### src/rtl/warp_scheduler_pkg.sv
// rtl/warp_scheduler_pkg.sv - shared warp-state and FSM encodings for the warp scheduler
package warp_scheduler_pkg;

    localparam int WS_NUM_WARP     = 4;
    localparam int WS_NUM_WARP_LOG = 2;

    typedef enum logic [1:0] {
        WS_IDLE    = 2'd0,
        WS_ACTIVE  = 2'd1,
        WS_BARRIER = 2'd2,
        WS_EXITED  = 2'd3
    } warp_state_t;

    typedef enum logic [1:0] {
        S_IDLE = 2'd0,
        S_RUN  = 2'd1,
        S_DONE = 2'd2
    } sched_state_t;

endpackage

### src/rtl/warp_scheduler_rr_arbiter.sv
// rtl/warp_scheduler_rr_arbiter.sv - combinational round-robin arbiter (first request strictly after ptr)
module rr_arbiter #(
    parameter int N   = 4,
    parameter int LOG = 2
) (
    input  logic [N-1:0]   req,
    input  logic [LOG-1:0] ptr,
    output logic [N-1:0]   grant,
    output logic [LOG-1:0] index
);

    logic [LOG-1:0] cand;
    logic           found;

    // N is a power of two, so the LOG-bit add wraps modulo N; i == N lands back on ptr.
    always_comb begin
        grant = '0;
        index = '0;
        cand  = '0;
        found = 1'b0;
        for (int i = 1; i <= N; i++) begin
            cand = ptr + LOG'(i);
            if (!found && req[cand]) begin
                found       = 1'b1;
                grant[cand] = 1'b1;
                index       = cand;
            end
        end
    end

endmodule

### src/rtl/warp_scheduler.sv
// rtl/warp_scheduler.sv - per-CTA warp scheduler: launch, round-robin issue, CTA barrier, exit/done.
// Optional WS_GREEDY_EN: keep reissuing the last warp while it stays eligible.
module warp_scheduler
    import warp_scheduler_pkg::*;
#(
    parameter int NUM_WARP     = WS_NUM_WARP,
    parameter int NUM_WARP_LOG = WS_NUM_WARP_LOG
) (
    input  logic                    clk,
    input  logic                    reset,
    input  logic                    launch_valid_i,
    output logic                    launch_ready_o,
    input  logic [NUM_WARP-1:0]     warpEnMask_i,
    input  logic                    stall_i,
    input  logic [NUM_WARP-1:0]     warpReady_i,
    output logic                    issueValid_o,
    output logic [NUM_WARP_LOG-1:0] issueWarp_o,
    input  logic                    barrierArrive_i,
    input  logic [NUM_WARP_LOG-1:0] barrierWarp_i,
    input  logic                    exitValid_i,
    input  logic [NUM_WARP_LOG-1:0] exitWarp_i,
    output logic                    barrierRelease_o,
    output logic [NUM_WARP-1:0]     activeMask_o,
    output logic                    kernelDone_o
);

    localparam int CW = NUM_WARP_LOG + 1;

    sched_state_t state, state_next;
    warp_state_t  ws      [NUM_WARP];
    warp_state_t  ws_next [NUM_WARP];

    logic [NUM_WARP_LOG-1:0] rr_ptr, issue_warp, sel_warp, arb_index;
    logic [NUM_WARP-1:0]     eligible, arb_grant, active_mask;
    logic                    issue_valid, release_q, release_now, sel_valid, launch_fire;
    logic [CW-1:0]           bar_cnt, live_cnt;

    // A warp arriving at the barrier this cycle must not be picked on the same edge.
    always_comb begin
        eligible    = '0;
        active_mask = '0;
        for (int w = 0; w < NUM_WARP; w++) begin
            eligible[w]    = (ws[w] == WS_ACTIVE) && warpReady_i[w] &&
                             !(barrierArrive_i && barrierWarp_i == NUM_WARP_LOG'(w));
            active_mask[w] = (ws[w] == WS_ACTIVE) || (ws[w] == WS_BARRIER);
        end
    end

    rr_arbiter #(.N(NUM_WARP), .LOG(NUM_WARP_LOG)) u_arb (
        .req   (eligible),
        .ptr   (rr_ptr),
        .grant (arb_grant),
        .index (arb_index)
    );

    always_comb begin
        sel_valid = |arb_grant;
        sel_warp  = arb_index;
`ifdef WS_GREEDY_EN
        if (issue_valid && eligible[issue_warp]) begin
            sel_valid = 1'b1;
            sel_warp  = issue_warp;
        end
`endif
    end

    // Per-warp transitions; exit beats arrive, and release is judged on the post-update states.
    always_comb begin
        bar_cnt     = '0;
        live_cnt    = '0;
        release_now = 1'b0;
        for (int w = 0; w < NUM_WARP; w++) begin
            ws_next[w] = ws[w];
            if (launch_fire) begin
                ws_next[w] = warpEnMask_i[w] ? WS_ACTIVE : WS_EXITED;
            end else if (exitValid_i && exitWarp_i == NUM_WARP_LOG'(w) &&
                         (ws[w] == WS_ACTIVE || ws[w] == WS_BARRIER)) begin
                ws_next[w] = WS_EXITED;
            end else if (barrierArrive_i && barrierWarp_i == NUM_WARP_LOG'(w) &&
                         ws[w] == WS_ACTIVE) begin
                ws_next[w] = WS_BARRIER;
            end
        end
        for (int w = 0; w < NUM_WARP; w++) begin
            if (ws_next[w] == WS_BARRIER) bar_cnt  = bar_cnt + CW'(1);
            if (ws_next[w] != WS_EXITED)  live_cnt = live_cnt + CW'(1);
        end
        release_now = (bar_cnt != '0) && (bar_cnt == live_cnt);
        if (release_now) begin
            for (int w = 0; w < NUM_WARP; w++) begin
                if (ws_next[w] == WS_BARRIER) ws_next[w] = WS_ACTIVE;
            end
        end
    end

    always_comb begin
        state_next     = state;
        launch_ready_o = 1'b0;
        kernelDone_o   = 1'b0;
        launch_fire    = 1'b0;
        case (state)
            S_IDLE: begin
                launch_ready_o = 1'b1;
                launch_fire    = launch_valid_i;
                if (launch_valid_i) state_next = S_RUN;
            end
            S_RUN: begin
                if (active_mask == '0) state_next = S_DONE;
            end
            S_DONE: begin
                kernelDone_o = 1'b1;
                state_next   = S_IDLE;
            end
            default: state_next = S_IDLE;
        endcase
    end

    always_ff @(posedge clk) begin
        if (reset) begin
            state       <= S_IDLE;
            rr_ptr      <= NUM_WARP_LOG'(NUM_WARP - 1);
            issue_valid <= 1'b0;
            issue_warp  <= '0;
            release_q   <= 1'b0;
            for (int w = 0; w < NUM_WARP; w++) ws[w] <= WS_IDLE;
        end else begin
            state     <= state_next;
            release_q <= release_now;
            for (int w = 0; w < NUM_WARP; w++) ws[w] <= ws_next[w];
            if (!stall_i) begin
                issue_valid <= sel_valid;
                if (sel_valid) begin
                    issue_warp <= sel_warp;
                    rr_ptr     <= sel_warp;
                end
            end
        end
    end

    assign issueValid_o     = issue_valid;
    assign issueWarp_o      = issue_warp;
    assign barrierRelease_o = release_q;
    assign activeMask_o     = active_mask;

endmodule

### config.mk
export PLATFORM = asap7
export DESIGN_NAME = warp_scheduler
export DESIGN_NICKNAME = d
export VERILOG_FILES = /design/src/rtl/warp_scheduler_pkg.sv /design/src/rtl/warp_scheduler_rr_arbiter.sv /design/src/rtl/warp_scheduler.sv
export SDC_FILE = /design/constraint.sdc
export NUM_CORES = 1
export LEC_CHECK = 0
export BUFFER_PORTS_ARGS = -buffer_cell BUFx2_ASAP7_75t_R
export CORE_UTILIZATION = 51
export CORNER = TC
export DETAILED_ROUTE_END_ITERATION = 10
export PLACE_DENSITY = 0.81
export SLEW_MARGIN = 20
export SYNTH_ARGS = -nofsm -noshare
export SYNTH_HDL_FRONTEND = slang
export SYNTH_SLANG_ARGS = --single-unit
### constraint.sdc
# times in ps, capacitances in fF
create_clock -name clk -period 380 [get_ports clk]
set_input_delay 19 -clock clk [delete_from_list [all_inputs] [get_ports clk]]
set_output_delay 19 -clock clk [all_outputs]
set_load 10 [all_outputs]
==> results of run 1 <==
[how the worst min path moves through the flow]
| stage | start | to | slack [ps] | depth (start not counted) |
|---|---|---|---|---|
| floorplan | reset | issueWarp_o[0]$_SDFFE_PP0P_ | 41 | 2 |
| global placement | reset | issueWarp_o[0]$_SDFFE_PP0P_ | 47 | 2 |
| global route | reset | issueWarp_o[0]$_SDFFE_PP0P_ | 10 | 3 |
| CTS | reset | issueWarp_o[0]$_SDFFE_PP0P_ | 12 | 3 |
| detailed placement | reset | issueWarp_o[0]$_SDFFE_PP0P_ | 48 | 2 |
| finish | reset | issueWarp_o[0]$_SDFFE_PP0P_ | 12 | 3 |
[per-stage QoR]
step,utilization [%],TNS (ps),cell area [µm²],power (mW),std cells
after CTS,69.30,-145.9,25.34,0.4488,258
after global placement,67.74,-60.39,24.77,0.4150,251
after floorplan,-,-576.5,19.76,0.3425,160
final,70.97,-178.5,25.95,0.4635,260
after global routing,70.97,-268.2,25.95,0.4748,260
after detailed placement,67.74,-168.2,24.77,0.4208,251
[flip-flops by register name (all words and copies together), names as in the netlist]
signal	cells
ws	8
rr_ptr	2
issueWarp_o	2
issueValid_o	1
state	2
barrierRelease_o	1
[worst min-delay path, delay by kind of cell]
family	cells	cell delay, ps
AOI/OAI and AO/OA	1	13
buffers and inverters	2	39
[per-layer routing]
metal  vias to the layer above  global-route usage (%)  wire length, µm
M5                           0                   5.026               33
M1                         682                       -                -
M7                           -                       0                0
M6                           0                       0                0
M2                         958                   17.84              158
M4                          27                  0.7985               38
M3                         125                   18.64              240
[layout by cell type (no fill, tap or decap), types with 3 or more instances in the layout]
cell / count
AO22x2: 4
OA21x2: 8
BUFx3: 24
OR3x1: 7
OA31x2: 6
DFFHQNx1: 16
OAI21x1: 6
AOI22x1: 5
INVx1: 26
XNOR2x2: 3
BUFx6f: 4
AND2x2: 10
BUFx2: 31
OA211x2: 3
AND4x1: 5
AO32x1: 3
AND3x1: 6
AO21x1: 3
OR2x2: 4
NOR2x1: 8
NAND2x1: 11
[power groups by stage]
stage                     registers (mW)  logic (mW)  clock network [mW]
after floorplan                   0.0994       0.243                   0
after global placement            0.0946       0.320                   0
after detailed placement          0.0954       0.325                   0
after CTS                         0.0929       0.332              0.0237
after global routing              0.0939       0.355              0.0256
final                             0.0930       0.347              0.0238
[area by class of cell]
class                      count  area, µm²
clock buffer                   3     0.2187
fill                         185      10.61
inverter                      27      1.196
multi-input combinational    114      13.87
sequential                    16      4.666
tap                           44      1.283
timing repair buffer          56      4.724
[logic make-up (layout without fill, tap and decap cells)]
family / after synthesis / in the layout
AO/OA/AOI/OAI: 49 / 49
XOR/XNOR: 6 / 6
adder cells (fa/ha/maj): 1 / 1
buffers and inverters: 30 / 86
flip-flops: 16 / 16
AND/OR/NAND/NOR: 58 / 58
[repair_timing]
item	in CTS	in global routing
hold buffers	1	0
resized for setup	1	4
pin swaps	12	8
setup buffers	3	2
endpoints found under the setup margin	9	9
hold endpoints to repair	1	0
==> results.json, run 1 <==
{
  "power.share.sequential_pct": 20.1,
  "switching_power_mw": 0.2264,
  "overflow": 0,
  "syn_nets": 179,
  "synth_compound_area_share_pct": 34.98,
  "viasPerCell": 6.892,
  "grt_pass1_vias": 1668,
  "worstPathCellList": "XOR2x2 -> AND4x2 -> NOR2x1 -> BUFx3 -> AOI221x1 -> FAx1 -> BUFx6f -> BUFx6f -> OR3x1 -> AOI22x1 -> OA31x2 -> AO22x2",
  "synth_top_cell_by_area": "DFFHQNx1",
  "period_share_pct": 106.4,
  "cts_max_level": 1,
  "synth-simple-area-share_pct": 27.90,
  "nNetsFinal": 237,
  "combPwrFrac_pct": 74.8,
  "syn_to_final_growth_pct": 31.36,
  "synth_comb_area_leader": "compound AO/OA/AOI/OAI gates",
  "core_area_um2": 36.57,
  "r2r_setup_slack_ps": -24,
  "syn_avg_cell_area_um2": 0.1235,
  "power_frac_clock_pct": 5.1,
  "routed_wirelength_um": 471,
  "num_rows": 22,
  "maxSlewHeadroom_pct": 77.28,
  "die-area_um2": 67.62,
  "worst_setup_path_end_kind": "flip-flop",
  "grt_max_degree": 11,
  "crit_arrival_ps": 437,
  "clkLatencyLatePin_ps": 45,
  "drv_slew": 0,
  "numCtsBuffers": 3,
  "rr_worst_depth": 12,
  "worstReg2RegEnd": "ws[3][0]$_SDFF_PP0_",
  "p_leak_nw": 21.79,
  "power_density_nw_per_um2": 17860,
  "cap_viol_max_count": 0,
  "cp-endpoint": "ws[3][0]$_SDFF_PP0_",
  "post_drt_wl_per_cell_um": 1.812,
  "initialDrtViolationCount": 28,
  "initial_core_util_pct": 54.03,
  "fin_ws_ps": -24.46,
  "cpPeakStageDelay_ps": 61,
  "place.port_buffers": 27,
  "status": "finished with violations",
  "fmax_mhz": 2472,
  "num_antenna_cells": 0,
  "grt_pass1_wl_um": 732,
  "path_depth": 12,
  "route.vias.total": 1792,
  "hold_viol_final": 0,
  "irDropWorstVdd_mv": 4.083,
  "crit_type": "flip-flop to flip-flop",
  "cp-start-kind": "flip-flop",
  "synthAdderAreaFrac_pct": 1.033,
  "cts_root_buf": "BUFx2",
  "synth.top_cell.area_share_pct": 23.62,
  "place_worst_setup_slack_ps": -19.89,
  "worst_path_most_repeated_cell": "BUFx6f",
  "internal_power_mw": 0.2370,
  "tritoncts": "done",
  "slowest_stage": "DFFHQNx1",
  "post-route-min-period_ps": 404.5,
  "yosysMostFrequentCell": "INVx1",
  "post-dp-hpwl_um": 386.6,
  "crit_start": "ws[0][1]$_SDFF_PP0_",
  "synth.area.top_cells": "DFFHQNx1, OA31x2, INVx1",
  "drc": 0,
  "ys_top_cells_by_count": "INVx1, DFFHQNx1, NAND2x1, AND2x2",
  "violations": "setup timing",
  "crit_buf_inv": 3,
  "worst_pin_slew_ps": 72.69,
  "yosysWarnings": 1,
  "drt_pre_antenna_iters": 2,
  "ys_seq_area_share_pct": 23.62,
  "grt.total_usage_pct": 8.698,
  "sw_frac_of_total_pct": 48.85,
  "cp_top_family": "compound AO/OA/AOI/OAI gates",
  "ys_async_sr_fraction_pct": 0,
  "rsz0062_at_grt": "yes",
  "syn_inst": 160,
  "finalSetupViolations": 9,
  "path_clk_slew_ps": 30,
  "fp.dieW_um": 8.223,
  "die_y_um": 8.223,
  "postSynthRegisterBits": 16,
  "synth_ff_type": "DFFHQNx1",
  "required_ps": 412,
  "synthXorXnorAreaFrac_pct": 4.945,
  "clockBufferDepth": 2,
  "hp-class": "primary input to flip-flop",
  "finClkSkew_ps": 4.476,
  "yosysUniqueCellTypes": 36,
  "place_congestion": 0.5429,
  "cp_max_fo": 5,
  "numClockSinks": 16,
  "rr_startpoint": "ws[0][1]$_SDFF_PP0_",
  "hold_ws_ps": 12.28,
  "pin_count": 28,
  "synth.cell_area_um2": 19.76,
  "drive_above_1_share_pct": 50.00,
  "antenna_left": 0
}
Power figures use the tool's default switching activity.
==> run 2, diff against run 1 <==
CORE_UTILIZATION = 52   (was 51)
SYNTH_HIERARCHICAL = 1   (was unset)
SYNTH_MINIMUM_KEEP_SIZE = 0   (was unset)
==> results.json, run 2 <==
{
  "place_inst": 300,
  "final_common_cell": "BUFx3",
  "viasPerCell": 6.443,
  "tritoncts": "done",
  "violations": "setup timing",
  "cpPeakStageDelay_ps": 63,
  "crit_buf_inv": 1,
  "drive_above_1_share_pct": 49.25,
  "yosysWarnings": 33,
  "worst_path_most_repeated_cell": "AOI21x1",
  "finalSetupTns_ps": -497.6,
  "synth.area.top_cells": "DFFHQNx1, INVx1, OA21x2",
  "fillers": 231,
  "clkLatencyLatePin_ps": 45,
  "grt_max_degree": 12,
  "hp-class": "primary input to flip-flop",
  "die_y_um": 8.605,
  "num_antenna_cells": 0,
  "grt.total_usage_pct": 8.166,
  "die-area_um2": 74.05,
  "postSynthRegisterBits": 16,
  "largest_register_ffs": 8,
  "fin_ws_ps": -57.28,
  "syn_avg_cell_area_um2": 0.1169,
  "yosysUniqueCellTypes": 37,
  "fmax_mhz": 2287,
  "crit_arrival_ps": 484,
  "synth_top_cell_by_area": "DFFHQNx1",
  "cp_top_family": "compound AO/OA/AOI/OAI gates",
  "place.port_buffers": 27,
  "syn_to_final_growth_pct": 31.56,
  "required_ps": 426,
  "numClockSinks": 16,
  "post-route-min-period_ps": 437.3,
  "drt_pre_antenna_iters": 2,
  "post-dp-hpwl_um": 396.1,
  "fp.dieW_um": 8.605,
  "finalSetupViolations": 9,
  "initialDrtViolationCount": 19,
  "pin_count": 28,
  "cap_viol_max_count": 0,
  "synth.cell_area_um2": 22.69,
  "grt_pass1_wl_um": 797,
  "cp-start-kind": "flip-flop",
  "power_density_nw_per_um2": 19760,
  "clockBufferDepth": 2,
  "maxSlewHeadroom_pct": 79.99,
  "ys_top_cells_by_count": "INVx1, DFFHQNx1, NOR2x1, OA21x2",
  "worstPathCellList": "XNOR2x1 -> OR4x1 -> AND2x2 -> OA211x2 -> AOI21x1 -> NAND2x1 -> FAx1 -> BUFx3 -> NOR2x2 -> AOI21x1 -> AO221x2 -> AND2x4 -> AO32x1",
  "overflow": 0,
  "worst_pin_slew_ps": 64.04,
  "finalNonFillerCells": 314,
  "worst_setup_path_end_kind": "flip-flop",
  "ys_async_sr_fraction_pct": 0,
  "yosysMostFrequentCell": "INVx1",
  "hold_ws_ps": 14.53,
  "num_rows": 24,
  "synth_ff_type": "DFFHQNx1",
  "status": "finished with violations",
  "nNetsFinal": 286,
  "drv_slew": 0,
  "numCtsBuffers": 3,
  "period_share_pct": 115.1,
  "p_leak_nw": 25.83,
  "initial_core_util_pct": 53.58,
  "top_register": "ws",
  "route.vias.total": 2023,
  "hold_viol_final": 0,
  "cts_max_level": 1,
  "synth.top_cell.area_share_pct": 20.57,
  "ys_seq_area_share_pct": 20.57,
  "slowest_stage": "DFFHQNx1",
  "place_worst_setup_slack_ps": -85.71,
  "antenna_left": 0,
  "place_congestion": 0.5375,
  "crit_type": "flip-flop to flip-flop",
  "irDropWorstVdd_mv": 3.630,
  "routed_wirelength_um": 495,
  "post_drt_wl_per_cell_um": 1.576,
  "cp_max_fo": 5,
  "syn_inst": 194,
  "finClkSkew_ps": 3.151,
  "mostFrequentLayoutCells": "BUFx3, INVx1, BUFx2",
  "drc": 0,
  "path_clk_slew_ps": 31,
  "cts_root_buf": "BUFx2",
  "grt_pass1_vias": 1889,
  "rsz0062_at_grt": "yes",
  "syn_nets": 213,
  "core_area_um2": 42.34
}
==> run 2: cell count changes after synthesis, moves of 3 or more <==
cell	delta
BUFx6f	+3
OR2x2	+5
INVx1	+6
AO32x1	+5
OA21x2	+4
NOR2x1	+4
AO21x1	+8
AO22x2	-4
OR4x1	+5
XNOR2x1	+4
OR3x1	-3
==> run 2: kinds of logic after synthesis <==
logic type      after synthesis  share of synthesized area [%]
fa+ha+maj                     1                         0.8997
xor+xnor                     12                          8.805
buf+inv                      40                          10.03
simple gates                 67                          27.89
flops                        16                          20.57
compound gates               58                          31.81
==> run 2: cell type report <==
type,instances,area [µm²],share of cell area (%)
multi-input combinational,138,15.82,53.00
timing repair buffer,74,6.124,20.52
sequential,16,4.666,15.63
inverter,34,1.502,5.032
tap,48,1.400,4.690
clock buffer,4,0.3353,1.124
==> run 2: worst reg2reg max path, delay by kind of cell, from the launching register on <==
family          cells  stage delay [ps]
compound gates      5              144
buf+inv             1               33
flops               1               63
simple gates        5              115
xor+xnor            1               28
fa+ha+maj           1               56
==> run 2: metrics by stage <==
stage,cell area [µm²],utilization [%],total power [mW]
after floorplan,22.69,-,0.4421
after global placement,28.58,67.49,0.5273
after detailed placement,28.58,67.49,0.5296
after CTS,29.35,69.32,0.5744
after global routing,29.85,70.49,0.6065
final,29.85,70.49,0.5899
==> run 2: metal layers <==
| metal | vias up | GRT usage, % | wire length [µm] |
|---|---|---|---|
| M2 | 1072 | 16.87 | 173 |
| M5 | 0 | 3.218 | 24 |
| M7 | - | 0 | 0 |
| M1 | 809 | - | - |
| M4 | 27 | 1.536 | 35 |
| M3 | 115 | 17.55 | 261 |
| M6 | 0 | 0 | 0 |
==> run 2: worst paths after layout <==
| kind | from | to | slack (ps) | cells after the start |
|---|---|---|---|---|
| min reg2reg | issueValid_o$_SDFFE_PP0N_ | issueValid_o$_SDFFE_PP0N_ | 70 | 2 |
| max reg2reg | ws[0][1]$_SDFF_PP0_ | ws[2][0]$_SDFF_PP0_ | -57 | 13 |
| max | ws[0][1]$_SDFF_PP0_ | ws[2][0]$_SDFF_PP0_ | -57 | 13 |
| min | reset | issueValid_o$_SDFFE_PP0N_ | 15 | 3 |
==> run 2: power by group <==
group / switching [mW] / internal [mW]
clock network: 0.0172 / 0.0129
logic: 0.254 / 0.211
registers: 0.0135 / 0.0808
==> run 2: repair_timing <==
action | CTS | global route
hold buffers | 1 | 0
hold endpoints to repair | 1 | 0
pin swaps | 9 | 17
setup buffers | 4 | 5
endpoints found under the setup margin | 9 | 9
gates resized for setup | 1 | 1
==> run 3, diff against run 2 <==
CORE_UTILIZATION = 50   (was 52)
PLACE_DENSITY = 0.79   (was 0.81)
==> results.json, run 3 (synthesis results as in run 2) <==
{
  "r2r_setup_slack_ps": -69,
  "crit_type": "flip-flop to flip-flop",
  "irDropWorstVdd_mv": 3.617,
  "worstReg2RegEnd": "ws[0][0]$_SDFF_PP0_",
  "hold_viol_final": 0,
  "place_worst_setup_slack_ps": -85.10,
  "post_drt_wl_per_cell_um": 1.592,
  "tritoncts": "done",
  "pin_count": 28,
  "fmax_mhz": 2228,
  "place.port_buffers": 27,
  "rr_startpoint": "ws[2][0]$_SDFF_PP0_",
  "num_antenna_cells": 0,
  "worstPathCellList": "XOR2x2 -> AND4x1 -> NOR2x1 -> AO32x1 -> OR2x2 -> FAx1 -> BUFx3 -> AND3x1 -> AND2x2 -> AO221x2 -> AND2x4 -> AO32x1",
  "antenna_left": 0,
  "drv_slew": 0,
  "violations": "setup timing",
  "p_leak_nw": 25.69,
  "fin_total_pwr_mw": 0.5707,
  "viasPerCell": 6.331,
  "path_clk_slew_ps": 31,
  "post-route-util_pct": 68.31,
  "status": "finished with violations",
  "finalSetupTns_ps": -598.5,
  "clockBufferDepth": 2,
  "crit_arrival_ps": 495,
  "die-area_um2": 76.30,
  "finalSetupViolations": 9,
  "largest_register_ffs": 8,
  "drc": 0,
  "drt_pre_antenna_iters": 4,
  "cap_viol_max_count": 0,
  "final_common_cell": "BUFx3",
  "cts_root_buf": "BUFx2",
  "grt_pass1_vias": 1898,
  "power_density_nw_per_um2": 19250,
  "post-dp-hpwl_um": 396.8,
  "grt_max_degree": 12,
  "finalNonFillerCells": 311,
  "cts_max_level": 1,
  "fp.dieW_um": 8.735,
  "cp-start-kind": "flip-flop",
  "period_share_pct": 118.1,
  "initial_core_util_pct": 52.28,
  "rr_worst_depth": 12,
  "nNetsFinal": 283,
  "cp-endpoint": "ws[0][0]$_SDFF_PP0_",
  "route.vias.total": 1969,
  "num_rows": 24,
  "initialDrtViolationCount": 21,
  "place_inst": 300,
  "cp_max_fo": 5,
  "mostFrequentLayoutCells": "BUFx3, INVx1, BUFx2",
  "worst_path_most_repeated_cell": "AO32x1",
  "crit_start": "ws[2][0]$_SDFF_PP0_",
  "worst_pin_slew_ps": 64.44,
  "maxSlewHeadroom_pct": 79.86,
  "syn_to_final_growth_pct": 30.66,
  "required_ps": 426,
  "hp-class": "primary input to flip-flop",
  "fin_ws_ps": -68.83,
  "grt.total_usage_pct": 8.197,
  "numClockSinks": 16,
  "post-route-min-period_ps": 448.8,
  "cpPeakStageDelay_ps": 65,
  "finClkSkew_ps": 3.519,
  "overflow": 0,
  "grt_pass1_wl_um": 808,
  "die_y_um": 8.735,
  "numCtsBuffers": 3,
  "drive_above_1_share_pct": 48.29,
  "top_register": "ws",
  "clkLatencyLatePin_ps": 45,
  "rsz0062_at_grt": "yes",
  "fillers": 238,
  "core_area_um2": 43.39,
  "worst_setup_path_end_kind": "flip-flop",
  "place_congestion": 0.5319,
  "slowest_stage": "DFFHQNx1",
  "routed_wirelength_um": 495
}
==> run 3: cell types whose count changed in the layout (fill, tap and decap cells not counted), sizes merged <==
cell	change
BUF	-3
==> run 3: cell type report <==
class	instances	area (µm²)	area share, %
Timing Repair Buffer	71	5.978	20.17
Clock buffer	4	0.3353	1.131
Sequential cell	16	4.666	15.74
Tap cell	48	1.400	4.722
Inverter	34	1.502	5.066
Multi-Input combinational cell	138	15.76	53.17
==> run 3: worst min-delay path by stage <==
stage	startpoint	slack, ps	cells past startpoint	end
after floorplan	reset	46	2	issueValid_o$_SDFFE_PP0N_
after global placement	reset	52	2	issueValid_o$_SDFFE_PP0N_
after detailed placement	reset	52	2	issueValid_o$_SDFFE_PP0N_
after CTS	reset	13	3	issueValid_o$_SDFFE_PP0N_
after global routing	reset	13	3	issueValid_o$_SDFFE_PP0N_
final	reset	14	3	issueValid_o$_SDFFE_PP0N_
==> run 3: power breakdown <==
| part | internal [mW] | leakage, nW | switching [mW] | total (mW) |
|---|---|---|---|---|
| clock | 0.0129 | 0.341 | 0.0171 | 0.0300 |
| combinational | 0.201 | 21.7 | 0.244 | 0.445 |
| sequential | 0.0808 | 3.60 | 0.0149 | 0.0958 |
==> run 3: metal layers <==
metal  track usage [%]  vias up  wire length, µm
M2               16.15     1051              178
M4               1.823       29               28
M7                   0        -                0
M3               18.62       86              265
M1                   -      803                -
M5               2.694        0               22
M6                   0        0                0
==> run 3: metrics by stage <==
stage / hold slack (ps) / cell area, µm²
after floorplan: 45.65 / 22.69
after global placement: 51.58 / 28.69
after detailed placement: 51.83 / 28.69
after CTS: 12.63 / 29.47
after global routing: 12.95 / 29.64
final: 13.98 / 29.64
==> run 3: critical path, delay by kind of cell, from the launching register on <==
family	cells	cell delay [ps]
flops	1	65
compound gates	3	111
fa+ha+maj	1	56
buf+inv	1	25
simple gates	6	148
xor+xnor	1	42
==> run 3: timing repair <==
action / 4_1_cts / 5_1_grt
endpoints found under the setup margin: 9 / 9
pin swaps: 12 / 8
hold buffers: 1 / 0
endpoints found under the hold margin: 1 / 0
gates resized for setup: 1 / 0
setup buffers: 4 / 2
